File: config.mk
export PLATFORM = ihp-sg13g2
export DESIGN_NAME = ocd_reply_tx
export DESIGN_NICKNAME = d
export VERILOG_FILES = /design/src/rtl/ocd_reply_tx.sv
export SDC_FILE = /design/constraint.sdc
export NUM_CORES = 1
export LEC_CHECK = 0
export BUFFER_PORTS_ARGS = -buffer_cell sg13g2_buf_2
export CORE_ASPECT_RATIO = 1.5
export CORE_MARGIN = 25
export CORE_UTILIZATION = 55
export DETAILED_ROUTE_END_ITERATION = 6
export PLACE_DENSITY = 0.84
export SYNTH_ARGS = -nofsm -noshare
export SYNTH_HDL_FRONTEND = slang
export SYNTH_SLANG_ARGS = --single-unit
File: constraint.sdc
create_clock -name clk -period 2.6 [get_ports clk]
set_input_delay 0.26 -clock clk [delete_from_list [all_inputs] [get_ports clk]]
set_output_delay 0.26 -clock clk [all_outputs]
set_load 0.005 [all_outputs]
File: src/rtl/ocd_reply_tx.sv
// OCD reply transmitter: frames a 32-bit reply word onto a UART line.
// Optional checksum trailer is compiled in with OCD_REPLY_CHECKSUM_EN.
module ocd_reply_tx #(
  parameter int BAUD_PERIOD = 104
) (
  input  logic        clk,
  input  logic        reset,
  input  logic        word_valid,
  input  logic [31:0] word_in,
  output logic        word_ready,
  input  logic        abort,
  output logic        TXD,
  output logic        tx_active,
  output logic        frame_done
);

  typedef enum logic [1:0] {
    IDLE,
    START,
    DATA,
    STOP
  } state_t;

  localparam logic [15:0] RELOAD = 16'(BAUD_PERIOD - 1);

`ifdef OCD_REPLY_CHECKSUM_EN
  localparam logic [2:0] LAST_BYTE = 3'd7;
`else
  localparam logic [2:0] LAST_BYTE = 3'd5;
`endif

  state_t      state;
  logic [31:0] word_q;
  logic [15:0] baud_cnt;
  logic [2:0]  bit_idx;
  logic [2:0]  byte_idx;
  logic        rdy_q;
  logic [7:0]  cur_byte;
  logic        baud_end;

`ifdef OCD_REPLY_CHECKSUM_EN
  logic [15:0] csum;

  // Trailer: 16-bit sum of the four payload bytes
  always_comb begin
    csum = 16'(word_q[31:24])
         + 16'(word_q[23:16])
         + 16'(word_q[15:8])
         + 16'(word_q[7:0]);
  end
`endif

  assign baud_end = (baud_cnt == 16'd0);

  // Ready only while idle, armed, and not being aborted
  assign word_ready = rdy_q & ~abort
                    & (state == IDLE);

  // Select the byte currently on the wire
  always_comb begin
    cur_byte = 8'hFF;
    case (byte_idx)
      3'd0: cur_byte = 8'h5A;
      3'd1: cur_byte = 8'hA5;
      3'd2: cur_byte = word_q[31:24];
      3'd3: cur_byte = word_q[23:16];
      3'd4: cur_byte = word_q[15:8];
      3'd5: cur_byte = word_q[7:0];
`ifdef OCD_REPLY_CHECKSUM_EN
      3'd6: cur_byte = csum[15:8];
      3'd7: cur_byte = csum[7:0];
`endif
      default: cur_byte = 8'hFF;
    endcase
  end

  // Frame sequencer with registered line and status outputs
  always_ff @(posedge clk or posedge reset) begin
    if (reset) begin
      state      <= IDLE;
      word_q     <= '0;
      baud_cnt   <= '0;
      bit_idx    <= '0;
      byte_idx   <= '0;
      rdy_q      <= 1'b0;
      TXD        <= 1'b1;
      tx_active  <= 1'b0;
      frame_done <= 1'b0;
    end else begin
      frame_done <= 1'b0;
      if (abort) begin
        state     <= IDLE;
        baud_cnt  <= '0;
        bit_idx   <= '0;
        byte_idx  <= '0;
        rdy_q     <= 1'b1;
        TXD       <= 1'b1;
        tx_active <= 1'b0;
      end else begin
        case (state)
          IDLE: begin
            TXD <= 1'b1;
            if (rdy_q && word_valid) begin
              word_q    <= word_in;
              state     <= START;
              baud_cnt  <= RELOAD;
              bit_idx   <= '0;
              byte_idx  <= '0;
              rdy_q     <= 1'b0;
              TXD       <= 1'b0;
              tx_active <= 1'b1;
            end else begin
              rdy_q     <= 1'b1;
              tx_active <= 1'b0;
            end
          end
          START: begin
            if (baud_end) begin
              state    <= DATA;
              baud_cnt <= RELOAD;
              bit_idx  <= '0;
              TXD      <= cur_byte[0];
            end else begin
              baud_cnt <= baud_cnt - 16'd1;
            end
          end
          DATA: begin
            if (baud_end) begin
              baud_cnt <= RELOAD;
              bit_idx  <= bit_idx + 3'd1;
              if (bit_idx == 3'd7) begin
                state <= STOP;
                TXD   <= 1'b1;
              end else begin
                TXD <= cur_byte[bit_idx + 3'd1];
              end
            end else begin
              baud_cnt <= baud_cnt - 16'd1;
            end
          end
          STOP: begin
            if (baud_end) begin
              if (byte_idx == LAST_BYTE) begin
                state      <= IDLE;
                byte_idx   <= '0;
                baud_cnt   <= '0;
                TXD        <= 1'b1;
                frame_done <= 1'b1;
              end else begin
                state    <= START;
                byte_idx <= byte_idx + 3'd1;
                baud_cnt <= RELOAD;
                TXD      <= 1'b0;
              end
            end else begin
              baud_cnt <= baud_cnt - 16'd1;
            end
          end
          default: begin
            state <= IDLE;
            TXD   <= 1'b1;
          end
        endcase
      end
    end
  end

endmodule

# After elaboration in Yosys (flattened, before gate mapping)
# Index checks and enable logic that the tools add are counted.
[totals] ff_bits=60 input_bits=36 wordCells=85
[op_classes] addsub=3 order_cmp=1 eq_ne=14 mux=42 bitwise=3 reduce_logical=13
[ops] cell="two-way mux 16 bit" n=4
[ops] cell="case mux 16 bit (3 select lines)" n=1
[ops] cell="case mux 8 bit (6 select lines)" n=1
[ops] cell="two-way mux 3 bit" n=7
[ops] cell="two-way mux 1 bit" n=17
[ops] cell="zero test 16 bit" n=1
[ops] cell="subtractor 16 x 1 -> 16 bit (second input constant)" n=1
[ops] cell="two-way mux 2 bit" n=6
[ops] cell="!= test 3 bit (second input constant)" n=4
[ops] cell="== test 3 bit (second input constant)" n=3
[ops] cell="case mux 3 bit (3 select lines)" n=1
[ops] cell="AND reduction 3 bit" n=3
[ops] cell="case mux 2 bit (4 select lines)" n=1
[ops] cell="two-way mux 7 bit" n=1
[ops] cell="adder 3 x 1 -> 3 bit (second input constant)" n=2
[ops] cell="== test 3 x 2 -> 1 bit (second input constant)" n=2
[ops] cell="case mux 3 bit (2 select lines)" n=1
[ops] cell="AND reduction 5 bit" n=1
[ops] cell="== test 2 bit (second input constant)" n=2
[ops] cell="less-than comparator 3 x 4 -> 1 bit (second input constant)" n=1
[ops] cell="case mux 1 bit (4 select lines)" n=1
[ops] cell="AND reduction 4 bit" n=1
[ops] cell="nonzero test 4 bit" n=1
[ops] cell="binary-select mux 1 bit (select 3 bit)" n=1
[ops] cell="11 further kinds" n=12

# Depth between registers and ports, before layout
# Gate-level depths: netlist (run 1).
[logic_depth] ltp_word=8 ltp_mapped=8

# Worst setup path after synthesis (run 1)
# OpenSTA, ideal clock, no wires.
[synth_timing] path_type="reg2reg" startpoint="register baud_cnt[0]" endpoint="register state[0]" setup_time_ns=0.119 arrival_ns=1.116 slack_ns=1.365 stages_incl_launch_ff=8 synth_period_minus_slack_ns=1.235 path_cell_list="dfrbpq_1 or3_2 nor3_2 nand3_1 buf_4 a21oi_2 a21oi_1 a21o_1"
[synth_via] elab_chain_len=3
[synth_rtl] element="start, declared" line="34" rtl="logic [15:0] baud_cnt;"
[synth_rtl] element="start signal, assigned" line="124" rtl="baud_cnt <= baud_cnt - 16'd1;"
[synth_rtl] element="start signal, assigned" line="138" rtl="baud_cnt <= baud_cnt - 16'd1;"
[synth_rtl] element="start signal, assigned" line="156" rtl="baud_cnt <= baud_cnt - 16'd1;"
[synth_rtl] element="zero test 16 bit (*)" line="53" rtl="assign baud_end = (baud_cnt == 16'd0);"
[synth_rtl] element="!= test 3 bit (no source line)"
[synth_rtl] element="AND reduction 5 bit (no source line) (*)"
[synth_rtl] element="end signal, assigned" line="80" rtl="state <= IDLE;"
[synth_rtl] element="end signal, assigned" line="92" rtl="state <= IDLE;"
[synth_rtl] element="end signal, assigned" line="105" rtl="state <= START;"
[synth_rtl] element="end, declared" line="32" rtl="state_t state;"
# Every way passes the cells marked *; elsewhere a longest branch is shown, timed or not.
# A chain may end at the register's enable or synchronous reset.

# Worst setup path after layout (run 1)
[layout_timing] startpoint="register baud_cnt[0]" endpoint="register TXD"
[layout_via] elab_chain_len=3
[layout_rtl] element="zero test 16 bit (*)" line="53"
[layout_rtl] element="!= test 3 bit (no source line)"
[layout_rtl] element="AND reduction 3 bit (no source line) (*)"
[layout_rtl] element="end signal, assigned" line="122" rtl="TXD <= cur_byte[0];"
[layout_rtl] element="end signal, assigned" line="135" rtl="TXD <= cur_byte[bit_idx + 3'd1];"
[layout_rtl] element="end, declared" line="12" rtl="output logic TXD,"
# Marks and branches as above.

==> results.txt, run 1 <==
Across the run, the number of max-cap violations was 0. The worst slew margin relative to its limit is 85.2%, and the initial antenna violation count is 0. After synthesis, flip-flops and latches occupy 52.7% of the total area. Measured along the x axis, the die boundary spans 132 um.

Of the total power, the share spent switching nets is 22.9%. The worst hold path passes through 2 cells. By instance count, the leading cell after synthesis is dfrbpq_1. The tools report the leakage power total as 255 nW.

Across the routed clock network, the largest skew measured is 0.00363 ns. At the end of routability-driven placement, the weighted congestion stood at 0.473. The number of placed I/O pins was 40; the die footprint was 22900 um^2. The TritonCTS sink count was 60; the post-layout net count was 413. Post-CTS repair changed the size of 0 cells.

In this run the core area contains 32 standard-cell rows. The worst reg-to-reg path cell count was 6; the maximum fanout encountered on the critical timing path was 7. The count of warnings emitted by yosys is 1.

The post-synthesis compound-gate area fraction came out at 13.7%. The vertical die dimension is 173 um, and the number of synthesized register bits is 60. The critical path goes through or3_2 > nor3_2 > nand3_1 > a221oi_1 > o21ai_1 > o21ai_1.

For the power share of the clock group, the log shows 21.9%. Measured against the total synthesized area, the mux share comes to 10.7%. The number of filler cells placed in the layout came out at 483. Setup violations remaining at the end of the flow were counted as 0. The wire length on Metal3 is 3590 um.

Based on the critical path, the design can be clocked at up to 0.642 GHz. For the all-layer global routing usage, the log shows 6.43%. The number of max-fanout violations in the final report was 1; the sequential standard cell area was 2940 um^2. In this run the mean area of a mapped cell was 18.1 um^2.

In this run, distinct cell masters in the synthesized netlist total 32. The analysis attributes to net switching a power of 754 uW. In this run, post-CTS hold repair placed 0 buffers.

Data arrival at the endpoint of the critical path: 1.76 ns. Synthesis produced 308 cells. The antenna diode instance count is 0. Dividing the detail-routed via count by the number of cells gives 6.64. Starting density of the core: 56.5%.

Dividing the detail-routed wire length by the instance count gives 27.2 um. Once layout is complete, the utilization of the core stands at 64.9%. STA puts the critical path data required time at 2.80 ns. The number of vias in the routed layout is 2516, and the fraction of final layout cells sized beyond drive strength 1 is 15.8%. The endpoint class of the critical path was a flop. For the pin with the worst max-slew slack, the measured transition is 0.372 ns. The antenna violation net count after detailed routing is 0.

The CTS root buffer is buf_4. In this design, the stage delay of the slowest critical-path cell is 0.34 ns. HPWL after detailed placement: 8110 um. The area share of the largest cell type after synthesis is 52.7%. In this run the standard cell core region covers 9870 um^2. Type of the tightest min-delay check: in2reg. Cell repeated most along the worst path: o21ai_1. Dividing total power by cell area gives a power density of 513 nW/um^2. The max-slew violation total from the final report is 0. Cell accounting for the most synthesized area: dfrbpq_1.

The critical path startpoint category is a flop. For this block, the initial DRC count from the detailed router was 215. The tools report the number of search-and-repair iterations in the first detailed-routing pass as 4. Cell with the biggest individual delay on the critical path: nand3_1. When the netlist entered floorplanning its net count stood at 344. The main combinational cell family by area after synthesis is simple AND/OR/NAND/NOR gates. For the final number of hold-violating endpoints, the log shows 0. The run finished, with violations left. The clock passes through at most 2 buffers. The worst voltage drop across the vdd grid is 3860 uV, and the DRC violation count after routing is 0. The number of cells on the critical path was 6; the inserted tap cell count was 0. Share of the cycle needed by the critical path after routing: 59.9%. In this run the tool buffered the top-level ports with 39 buffer cells.

The synthesis-to-finish area growth is 14.9%. Together, buffers and inverters on the worst path number 0. The post-synthesis share of cell area spent on and, or, nand and nor gates was 17.5%; the overall routed net length was 10300 um. Of the total synthesized cell area, the portion taken by XOR and XNOR cells is 1.56%. The run gives 57.3% as the sequential group share of total power. By area the synthesized netlist is led by dfrbpq_1 (53%), mux2_1 (11%), o21ai_1 (5.9%).

TritonCTS built the clock tree. For the final routed database, the setup TNS stands at 0 ns. Setup repair after global routing left no endpoint under its margin. The insertion delay to the later sink of the worst-skew pair came out at 0.33 ns. Among all flip-flop cells after synthesis, the most frequent one is dfrbpq_1. The final reports fail on fanout limit. Subtracting the final worst setup slack from the clock period gives 1.56 ns. The first global-routing pass estimated 16200 um of wire. The combined area of the multi-input logic cells was 2430 um^2. Wire segments on Metal4 add up to 831 um in the final route.

Total grt overflow: 0. Entering global routing, the biggest net connects 17 pins. In this run, the combinational gates consume 20.8% of the power. The tools report the total clock buffers created by CTS as 17.

In this design, the largest share of critical-path delay is due to simple AND/OR/NAND/NOR gates. The internal power of the cells totals 2.53 mW. The synthesized netlist occupies a cell area of 5580 um^2. The number of global-route vias before repair is 2431. Sorting the synthesized cells by how often they occur yields dfrbpq_1 (60), o21ai_1 (36), mux2_1 (33).

In this run the post-CTS setup repair buffer count came out at 0. The clock transition at the registers of the reported paths works out to 0.03 ns. In the final routing, the length of wire on Metal2 measures 5880 um. Category of the most critical setup path: reg2reg. The H-tree was split into 4 levels.
==> stage by stage <==
step | total power, mW | instance area, um^2 | cells | hold WS (ns) | worst slack, ns
floorplan | 2.38 | 5580 | 308 | 0.255 | 1.08
global placement | 2.53 | 5990 | 358 | 0.268 | 1.08
detailed placement | 2.57 | 5990 | 358 | 0.274 | 0.991
CTS | 3.30 | 6410 | 379 | 0.110 | 1.04
global route | 3.45 | 6410 | 379 | 0.0956 | 0.904
finish | 3.29 | 6410 | 379 | 0.122 | 1.04
==> registers in the layout, indices dropped and copies added (netlist names) <==
signal      flops
tx_active       1
state           2
bit_idx         3
byte_idx        3
rdy_q           1
word_q         32
frame_done      1
baud_cnt       16
TXD             1
==> layout by cell type, fill, tap and decap left out, types with 4 or more instances in the layout <==
cell      count
a21o_1        8
a21oi_1       9
a221oi_1     12
a22oi_1       6
and2_1        5
buf_1        27
buf_2        39
buf_8        16
dfrbpq_1     60
inv_1        18
mux2_1       33
nand2_1      21
nand2b_1     11
nand3_1       6
nand3b_1      7
nor2_1       21
nor2b_1       7
nor3_1       10
o21ai_1      36
or3_1         4
==> power groups by stage <==
stage | registers, mW | logic (mW) | clock network (mW)
finish | 1.88 | 0.684 | 0.722
global route | 1.92 | 0.762 | 0.771
CTS | 1.89 | 0.683 | 0.733
detailed placement | 1.90 | 0.675 | 0
global placement | 1.89 | 0.644 | 0
floorplan | 1.83 | 0.543 | 0
==> path summary, 6_finish.rpt <==
| check | slack [ns] | startpoint | endpoint |
|---|---|---|---|
| min in group asynchronous | 0.21 | reset | baud_cnt[13]$_DFFE_PP0P_ |
| min | 0.12 | word_in[5] | word_q[5]$_DFFE_PP0P_ |
| min reg2reg | 0.28 | baud_cnt[15]$_DFFE_PP0P_ | baud_cnt[15]$_DFFE_PP0P_ |
| max | 1.04 | baud_cnt[0]$_DFFE_PP0P_ | TXD$_DFFE_PP1P_ |
| max reg2reg | 1.04 | baud_cnt[0]$_DFFE_PP0P_ | TXD$_DFFE_PP1P_ |
| max in group asynchronous | 1.73 | reset | word_q[23]$_DFFE_PP0P_ |
==> layer usage <==
metal / vias up / global-route usage [%] / share of wire (%)
Metal5: - / 0 / 0.29
Metal4: 4 / 0.374 / 8.0
Metal2: 1105 / 18.3 / 57
Metal3: 120 / 8.20 / 35
Metal1: 1287 / - / -
==> cell type report <==
cell class / count / area share (%)
multi-input cells: 218 / 37.9
clock buffers: 17 / 6.12
repair buffers: 66 / 8.58
inverters: 14 / 1.19
clock inverters: 4 / 0.340
flip-flops and latches: 60 / 45.9
==> logic make-up (layout without fill, tap and decap cells) <==
family | after synthesis | count (layout)
AOI/OAI and AO/OA | 72 | 72
xor gates and xnor gates | 6 | 6
buffers and inverters | 30 | 101
DFF | 60 | 60
muxes | 33 | 33
and+or+nand+nor | 107 | 107
==> worst reg2reg max path, stage by stage (launching register included) <==
cell      delay, ns
dfrbpq_1       0.23
or3_2          0.24
nor3_2         0.20
nand3_1        0.34
a221oi_1       0.24
o21ai_1        0.09
o21ai_1        0.09
(Power assumes the default switching activity.)
==> inputs of run 2 (changes only) <==
Settings changed: ABC_AREA set to 1, CORE_UTILIZATION 55 to 52, PLACE_DENSITY 0.84 to 0.83.
Clock period 2.6 ns to 1.4 ns, I/O delays scaled along.
==> run 2 against run 1 <==
  * Maximum frequency rose by 20%
  * Design area up 14%
  * First-iteration DRC count rose by 9.8%
  * Global-route usage up 0.50 points
  * Via count up 17%
  * Largest power group unchanged
  * Worst setup slack lost 0.94 ns
  * Core utilization rose by 4.4 points
  * The run still ends with fanout limit unresolved
  * Largest cell class unchanged
  * Critical path type unchanged
  * Register-to-register slack worse by 0.94 ns
==> results.txt, run 2 <==
The total clock buffers created by CTS was 17 (unchanged). Of all cell types, the one taking the most synthesized area is dfrbpq_1. The number of cells after detailed placement was 438 (+22%); the final critical-path required period was 1.30 ns (-0.256 ns). The sequential area share after synthesis is 51.7% (-0.99 points). The number of filler cells placed in the layout was 484 (+0.21%). The final hold slack was 0.0376 ns (-0.0844 ns); the number of search-and-repair iterations in the first detailed-routing pass was 4 (unchanged). Type of the tightest min-delay check: in2reg. TritonCTS built the clock tree. The insertion delay to the later sink of the worst-skew pair came out at 0.33 ns (about the same).

The CTS root buffer was buf_4. The fraction of Metal2 tracks used by global routing is 20.9% (+2.6 points), and the average vias per placed instance is 5.90 (-11%). The largest registers in the layout are word_q x32, baud_cnt x16. Count of warnings emitted by yosys: 1 (unchanged). The TritonCTS sink count was 60 (unchanged). The clock transition at the registers of the reported paths was 0.03 ns (about the same).

For the total grt overflow, the log shows 0 (unchanged). Category of the most critical setup path: reg2reg. The worst clock skew is 0.00348 ns (-0.000145 ns), and the synthesis-to-finish area growth is 28.5%. The horizontal die dimension is 135 um (+2.4%).

The sum of routed wire segments on Metal2 is 6910 um (+18%), and the post-layout net count is 534 (+29%). The global-route wire length before repair is 17900 um (+10%), and the number of placement rows is 33 (+3.1%). Worst slew margin relative to its limit: 91.4% (+6.2 points).

Number of global-route vias before repair: 2689 (+11%). Yosys attributes the largest share of cell area to dfrbpq_1 (52%), nand2_1 (9.8%), mux2_1 (8.0%). The accumulated negative setup slack was 0 ns (unchanged). The worst voltage drop across the vdd grid is 9520 uV (+150%), and the fraction of final layout cells sized beyond drive strength 1 is 17.0% (+1.2 points). For the number of max-capacitance violations reported, the log shows 0 (unchanged). The number of synthesized register bits is 60 (unchanged). STA classifies the critical path startpoint as a flop. The routed length per placed instance is 23.2 um (-15%), and the number of vias in the routed layout is 2948 (+17%).

In the synthesized netlist the dominant register cell turns out to be dfrbpq_1. The power after layout was 6.74 mW (+100%). The leading cell type by number of instances after synthesis is nand2_1.

Setup repair after global routing could not meet its margin everywhere. The top register by number of flip-flops is word_q. The tools report the initial antenna violation count as 0 (unchanged).

The tools report the HPWL after detailed placement as 8450 um (+4.2%). The run gives 1.49 ns (-0.27 ns) as the data arrival at the endpoint of the critical path. The starting density of the core was 53.9% (-2.6 points). Endpoint class of the critical path: a flop.

The cell area after synthesis is 5680 um^2 (+1.9%), and the combined area of the multi-input logic cells is 2480 um^2 (+2.1%). For the detailed-routed wire length on Metal4, the log shows 931 um (+12%). The highest achievable clock rate is 0.769 GHz (+20%), and the number of library cell types mapped by synthesis is 25 (-22%).

The sequential standard cell area was 2940 um^2 (+0.19%); the power per cell area was 923 nW/um^2 (+80%). The max-slew violation total from the final report came out at 0 (unchanged). In the layout the commonest cells are nand2_1 (72), dfrbpq_1 (57), buf_2 (44). Required time at the endpoint of the critical path: 1.59 ns (-1.21 ns). The final setup violation count is 0 (unchanged), and the quantity of I/O buffers inserted on ports is 39 (unchanged). For the placeable core region, the log shows 10500 um^2 (+6.8%).

The library cell used most frequently in the layout, excluding fill and tap cells, is nand2_1. The logs give 1 (unchanged) for the number of max-fanout violations in the final report and 2 (unchanged) for the number of buffers between clock root and the deepest sink. Wire length on Metal3: 3770 um (+5.0%). The global placement routability congestion is 0.480 (+1.5%), and the inserted tap cell count is 0 (unchanged).

The final number of hold-violating endpoints was 0 (unchanged); the flip-flop count of the largest register after layout was 32 (unchanged). The level count of the clock H-tree is 4 (unchanged), and the leakage power total is 258 nW (+1.1%). The number of cells produced by synthesis came out at 369 (+20%). The maximum fanout encountered on the critical timing path is 6 (-1), and the antenna violation net count after detailed routing is 0 (unchanged). The tools report the DRC violation count after routing as 0 (unchanged). The share of the cycle needed by the critical path after routing is 92.9% (+33 points). For the die footprint, the log shows 24100 um^2 (+5.2%). The tools report the Metal3 usage as 8.02% (-0.19 points). The all-layer global routing usage is 6.93% (+0.50 points).

The overall routed net length is 11600 um (+12%), and the number of placed I/O pins is 40 (unchanged). The largest net degree at the start of global routing was 17 (unchanged). The antenna diode instance count is 0 (unchanged). Average cell area after synthesis: 15.4 um^2 (-15%).

The layer with the highest usage after global routing is Metal2. The vertical die dimension is 178 um (+2.7%), and the fraction of the core area covered by cells at the end of the flow is 69.3% (+4.4 points). The flow ran to the end, but the final reports show violations. The tools report the post-synthesis net count as 405 (+18%). The checks that failed: fanout limit.

The area share of the largest cell type after synthesis is 51.7% (-0.99 points). The fraction of Metal4 tracks used by global routing was 0.270% (-0.10 points). The final instance count without filler cells was 500 (+32%); the slew at the pin closest to its max-slew limit was 0.217 ns (-0.155 ns). By count the netlist is led by nand2_1 (77), dfrbpq_1 (60), nor2_1 (44). The run gives 236 (+9.8%) as the detailed router's first-iteration violation count.
run 2: cell types whose count changed in the layout (fill, tap and decap cells not counted), sizes merged, moves of 7 or more:
cell / delta
dlygate4sd3: +31
a221oi: -12
nand3: +12
a21o: -7
nand2: +59
a21oi: +20
mux2: -8
nand3b: -7
nor2: +26
o21ai: -20
buf: +22
inv: +25
run 2: logic make-up after synthesis:
kind of cell    share of synthesized area (%)
flops                                    51.7
buf+inv                                  5.24
mux                                      7.98
xor+xnor                                 1.02
simple gates                             25.6
compound gates                           8.43
run 2: critical path: stages, from the launching register on:
cell      delay, ns
dfrbpq_2       0.18
nor3_2         0.10
nand4_1        0.16
nor2_2         0.12
nand2_2        0.08
nor2_2         0.14
a21oi_2        0.11
inv_2          0.04
nand2_2        0.11
o21ai_1        0.13
run 2: power breakdown:
group | switching (mW) | total, mW | internal (mW)
sequential | 0.282 | 3.55 | 3.27
clock | 0.452 | 1.32 | 0.867
combinational | 1.01 | 1.87 | 0.851
total | 1.75 | 6.74 | 4.99
run 2: timing repair:
| action | CTS | global route |
|---|---|---|
| setup buffers | 0 | 11 |
| resized for setup | 0 | 16 |
| hold buffers | 30 | 1 |
| hold endpoints to repair | 30 | 1 |
| setup endpoints to repair | 0 | 23 |
run 2: stage by stage:
stage	instance area, um^2	setup WS [ns]
global placement	6260	0.126
floorplan	5680	0.0426
finish	7300	0.0989
detailed placement	6260	0.0602
global route	7300	-0.0414
CTS	7160	0.0331
run 2: worst paths after layout:
check	startpoint	to	slack (ns)	depth (start not counted)
min in group asynchronous	reset	word_q[1]$_DFFE_PP0P_	0.09	2
worst min register to register	word_q[27]$_DFFE_PP0P_	word_q[27]$_DFFE_PP0P_	0.30	2
worst max-delay path	baud_cnt[0]$_DFFE_PP0P_	byte_idx[2]$_DFFE_PP0P_	0.1	9
worst max register to register	baud_cnt[0]$_DFFE_PP0P_	byte_idx[2]$_DFFE_PP0P_	0.1	9
max in group asynchronous	reset	rdy_q$_DFFE_PP0P_	0.94	4
worst min-delay path	word_in[19]	word_q[19]$_DFFE_PP0P_	0.04	3
run 2: cell type report:
type                       count  area share (%)
clock inverter                 4           0.298
timing repair buffer         119            17.1
multi-input combinational    261            33.9
sequential                    60            40.3
clock buffer                  17            5.37
inverter                      39            2.98
run 2: metal layers:
metal	vias to the layer above	share of wire, %
Metal1	1525	-
Metal2	1294	60
Metal3	129	32
Metal4	0	8.0
Metal5	-	0
==> inputs of run 3 (changes only) <==
Settings changed: CORE_UTILIZATION 52 to 55, PLACE_DENSITY 0.83 to 0.84.
Clock period 1.4 ns to 1.3 ns, I/O delays scaled along.
==> run 3 against run 2 <==
  * The flow finishes with violations (fanout limit, setup timing)
  * Sequential power rose by 7.6%
  * Sequential cell count did not move
  * Maximum frequency fell by 1.1%
  * Critical path depth rose by 2
  * First-iteration DRC count fell by 10%
  * Via count rose by 3.7%
  * Power rose by 12%
  * Design area rose by 1.5%
  * Core utilization rose by 5.4 points
  * Clock skew rose by 0.0039 ns
==> results.txt, run 3 (same netlist as run 2, synthesis figures left out) <==
The run finished, with violations left. The checks that failed: fanout limit, setup timing. For the antenna violation net count after detailed routing, the log shows 0 (unchanged).

The global-route wire length before repair was 18800 um (+4.9%); the number of buffers between clock root and the deepest sink was 2 (unchanged). The vertical die dimension is 174 um (-2.0%). The routed length per placed instance was 24.2 um (+4.0%). The level count of the clock H-tree is 4 (unchanged).

For this design, the slowest cell found on the critical path is dfrbpq_2. Post-route worst setup slack: -0.0160 ns (-0.115 ns). The all-layer global routing usage is 7.50% (+0.57 points). The tools report the number of placed I/O pins as 40 (unchanged).

The clock transition at the registers of the reported paths is 0.03 ns (about the same). Overall routed net length: 12400 um (+6.5%). The number of filler cells placed in the layout is 438 (-9.5%). Quantity of I/O buffers inserted on ports: 39 (unchanged). In the layout the commonest cells are nand2_1 (73), dfrbpq_1 (56), buf_2 (49).

The HPWL after detailed placement was 8600 um (+1.8%); the flip-flop count of the largest register after layout was 32 (unchanged). The worst slew margin relative to its limit was 87.4% (-4.0 points). The tools report the end of the worst register-to-register path as baud_cnt[2]$_DFFE_PP0P_.

The final critical-path required period is 1.32 ns (+0.0149 ns). In this run the critical register-to-register path is launched from baud_cnt[0]$_DFFE_PP0P_. For the number of max-fanout violations in the final report, the log shows 1 (unchanged). The worst reg-to-reg path cell count works out to 11 (+2). The logs give 32 (-3.0%) for the number of placement rows and 1.52 ns (-0.07 ns) for the required time at the endpoint of the critical path.

The cell area after layout was 7420 um^2 (+1.5%). The logs give 0 (unchanged) for the DRC violation count after routing and 512 (+2.4%) for the final instance count without filler cells. The slew at the pin closest to its max-slew limit is 0.317 ns (+0.100 ns).

The horizontal die dimension is 133 um (-1.7%), and the starting density of the core is 57.2% (+3.3 points). The signal on the critical path passes through nor3_2 > nand4_1 > nor2_2 > nand2_2 > nor2_2 > buf_2 > nand3_1 > nand2b_1 > nand2_1 > nand2_1 > nand2_1. The power per cell area was 1010 nW/um^2 (+9.9%).

For the number of cells after detailed placement, the log shows 442 (+0.91%). For the placeable core region, the log shows 9930 um^2 (-5.8%). The logs give 4 (unchanged) for the number of search-and-repair iterations in the first detailed-routing pass and 3810 um (+1.1%) for the wire length on Metal3. The global placement routability congestion was 0.476 (-0.96%). The run gives 17 (unchanged) as the largest net degree at the start of global routing. Category of the most critical setup path: reg2reg. In the final layout, the registers with the most flip-flops are word_q x32, baud_cnt x16. The leakage power total was 213 nW (-18%). The insertion delay to the later sink of the worst-skew pair came out at 0.34 ns (about the same). Setup repair after global routing could not meet its margin everywhere. STA classifies the critical path endpoint as a flop. The logs give 17 (unchanged) for the total clock buffers created by CTS and 6300 um^2 (+0.61%) for the cell area after placement. Worst clock skew: 0.00740 ns (+0.00392 ns). The logs give 0 (unchanged) for the inserted tap cell count and 535 (+0.19%) for the post-layout net count.

The data arrival at the endpoint of the critical path was 1.53 ns (+0.04 ns); the highest achievable clock rate was 0.760 GHz (-1.1%). Detailed-routed wire length on Metal4: 979 um (+5.2%). The worst hold path belongs to the class in2reg. For the max-slew violation total from the final report, the log shows 0 (unchanged).

The depth of the worst hold-timing path was 2 (-1); the maximum single-stage delay on the critical path was 0.19 ns (about the same). The tools report the register-to-register path setup slack as -0.02 ns (-0.11 ns). The tools report the initial antenna violation count as 0 (unchanged). The maximum fanout encountered on the critical timing path was 3 (-3); the fraction of final layout cells sized beyond drive strength 1 was 18.2% (+1.2 points).

The share of the cycle needed by the critical path after routing works out to 101% (+8.3 points). The worst setup path is launched from a flop. The run gives 8220 uV (-14%) as the worst voltage drop across the vdd grid. The run gives 3058 (+3.7%) as the number of vias in the routed layout.

Final setup violation count: 3 (+3). The average vias per placed instance works out to 5.97 (+1.3%). Power after layout: 7.52 mW (+12%).

The sum of routed wire segments on Metal2 was 7580 um (+9.6%); the synthesis-to-finish area growth was 30.5%. The die footprint came out at 23200 um^2 (-3.7%). The root buffer cell chosen for the clock tree is buf_4. Cell repeated most along the worst path: nand2_1. Leaving out fill and tap cells, the most frequent cell in the layout is nand2_1. The tools report the number of max-capacitance violations reported as 0 (unchanged). Total grt overflow: 0 (unchanged). For the number of global-route vias before repair, the log shows 2756 (+2.5%).

The path with the worst hold slack has its endpoint at word_q[11]$_DFFE_PP0P_. For the antenna diode instance count, the log shows 0 (unchanged). word_q holds more flip-flops than any other register. The run gives 212 (-10%) as the detailed router's first-iteration violation count. The TritonCTS sink count was 60 (unchanged); the final number of hold-violating endpoints was 0 (unchanged). The tools report the critical hold path startpoint as word_in[11]. TritonCTS built the clock tree.
-- run 3: changes by cell type in the layout (fill, tap and decap cells not counted), sizes merged --
cell	change
buf	+12
-- run 3: worst max-delay path by stage --
stage                     cells past startpoint                     from                      end  slack [ns]
final                                        11  baud_cnt[0]$_DFFE_PP0P_  baud_cnt[2]$_DFFE_PP0P_       -0.02
after global routing                         11  baud_cnt[2]$_DFFE_PP0P_  baud_cnt[2]$_DFFE_PP0P_       -0.09
after CTS                                    11  baud_cnt[2]$_DFFE_PP0P_  baud_cnt[2]$_DFFE_PP0P_       0.009
after detailed placement                     10  baud_cnt[2]$_DFFE_PP0P_  baud_cnt[5]$_DFFE_PP0P_       -0.01
after global placement                       12  byte_idx[1]$_DFFE_PP0P_          TXD$_DFFE_PP1P_        0.06
after floorplan                              10  baud_cnt[1]$_DFFE_PP0P_     state[1]$_DFFE_PP0P_       -0.05
-- run 3: critical path, delay by kind of cell, from the launching register on --
kind | cells | cell delay, ns
buffers and inverters | 1 | 0.12
flip-flops | 1 | 0.19
AND/OR/NAND/NOR | 10 | 0.91
-- run 3: area by class of cell --
| cell class | instances | area [um^2] | area share [%] |
|---|---|---|---|
| clock buffers | 28 | 472 | 6.36 |
| inverters | 39 | 218 | 2.94 |
| repair buffers | 120 | 1290 | 17.3 |
| clock inverters | 4 | 21.8 | 0.294 |
| multi-input cells | 261 | 2470 | 33.3 |
| flip-flops and latches | 60 | 2950 | 39.7 |
-- run 3: power breakdown --
group / total [mW] / internal [mW] / switching, mW
Clock: 1.61 / 1.03 / 0.577
Sequential: 3.82 / 3.52 / 0.299
Combinational: 2.09 / 0.946 / 1.15
Total: 7.52 / 5.50 / 2.02
-- run 3: repair_timing --
item / in CTS / in global routing
endpoints found under the hold margin: 31 / 0
resized for setup: 2 / 16
hold buffers: 31 / 0
setup buffers: 0 / 7
gates cloned: 0 / 0
pin swaps: 2 / 9
setup endpoints to repair: 9 / 22
-- run 3: metrics by stage --
stage	TNS (ns)	utilization, %	hold WS [ns]	setup slack [ns]
6_report	-0.0327	74.7	0.0589	-0.0160
5_1_grt	-1.16	74.7	0.0285	-0.0876
4_1_cts	0	73.6	0.0215	0.00893
3_5_place_dp	-0.0127	63.4	0.288	-0.0127
3_3_place_gp	0	63.4	0.285	0.0556
2_1_floorplan	-0.106	-	0.244	-0.0512
-- run 3: routing by layer --
metal,track usage (%),vias up,part of all wire [%]
Metal5,0,-,0.016
Metal4,0.137,2,7.9
Metal3,8.18,167,31
Metal2,23.4,1350,61
Metal1,-,1539,-
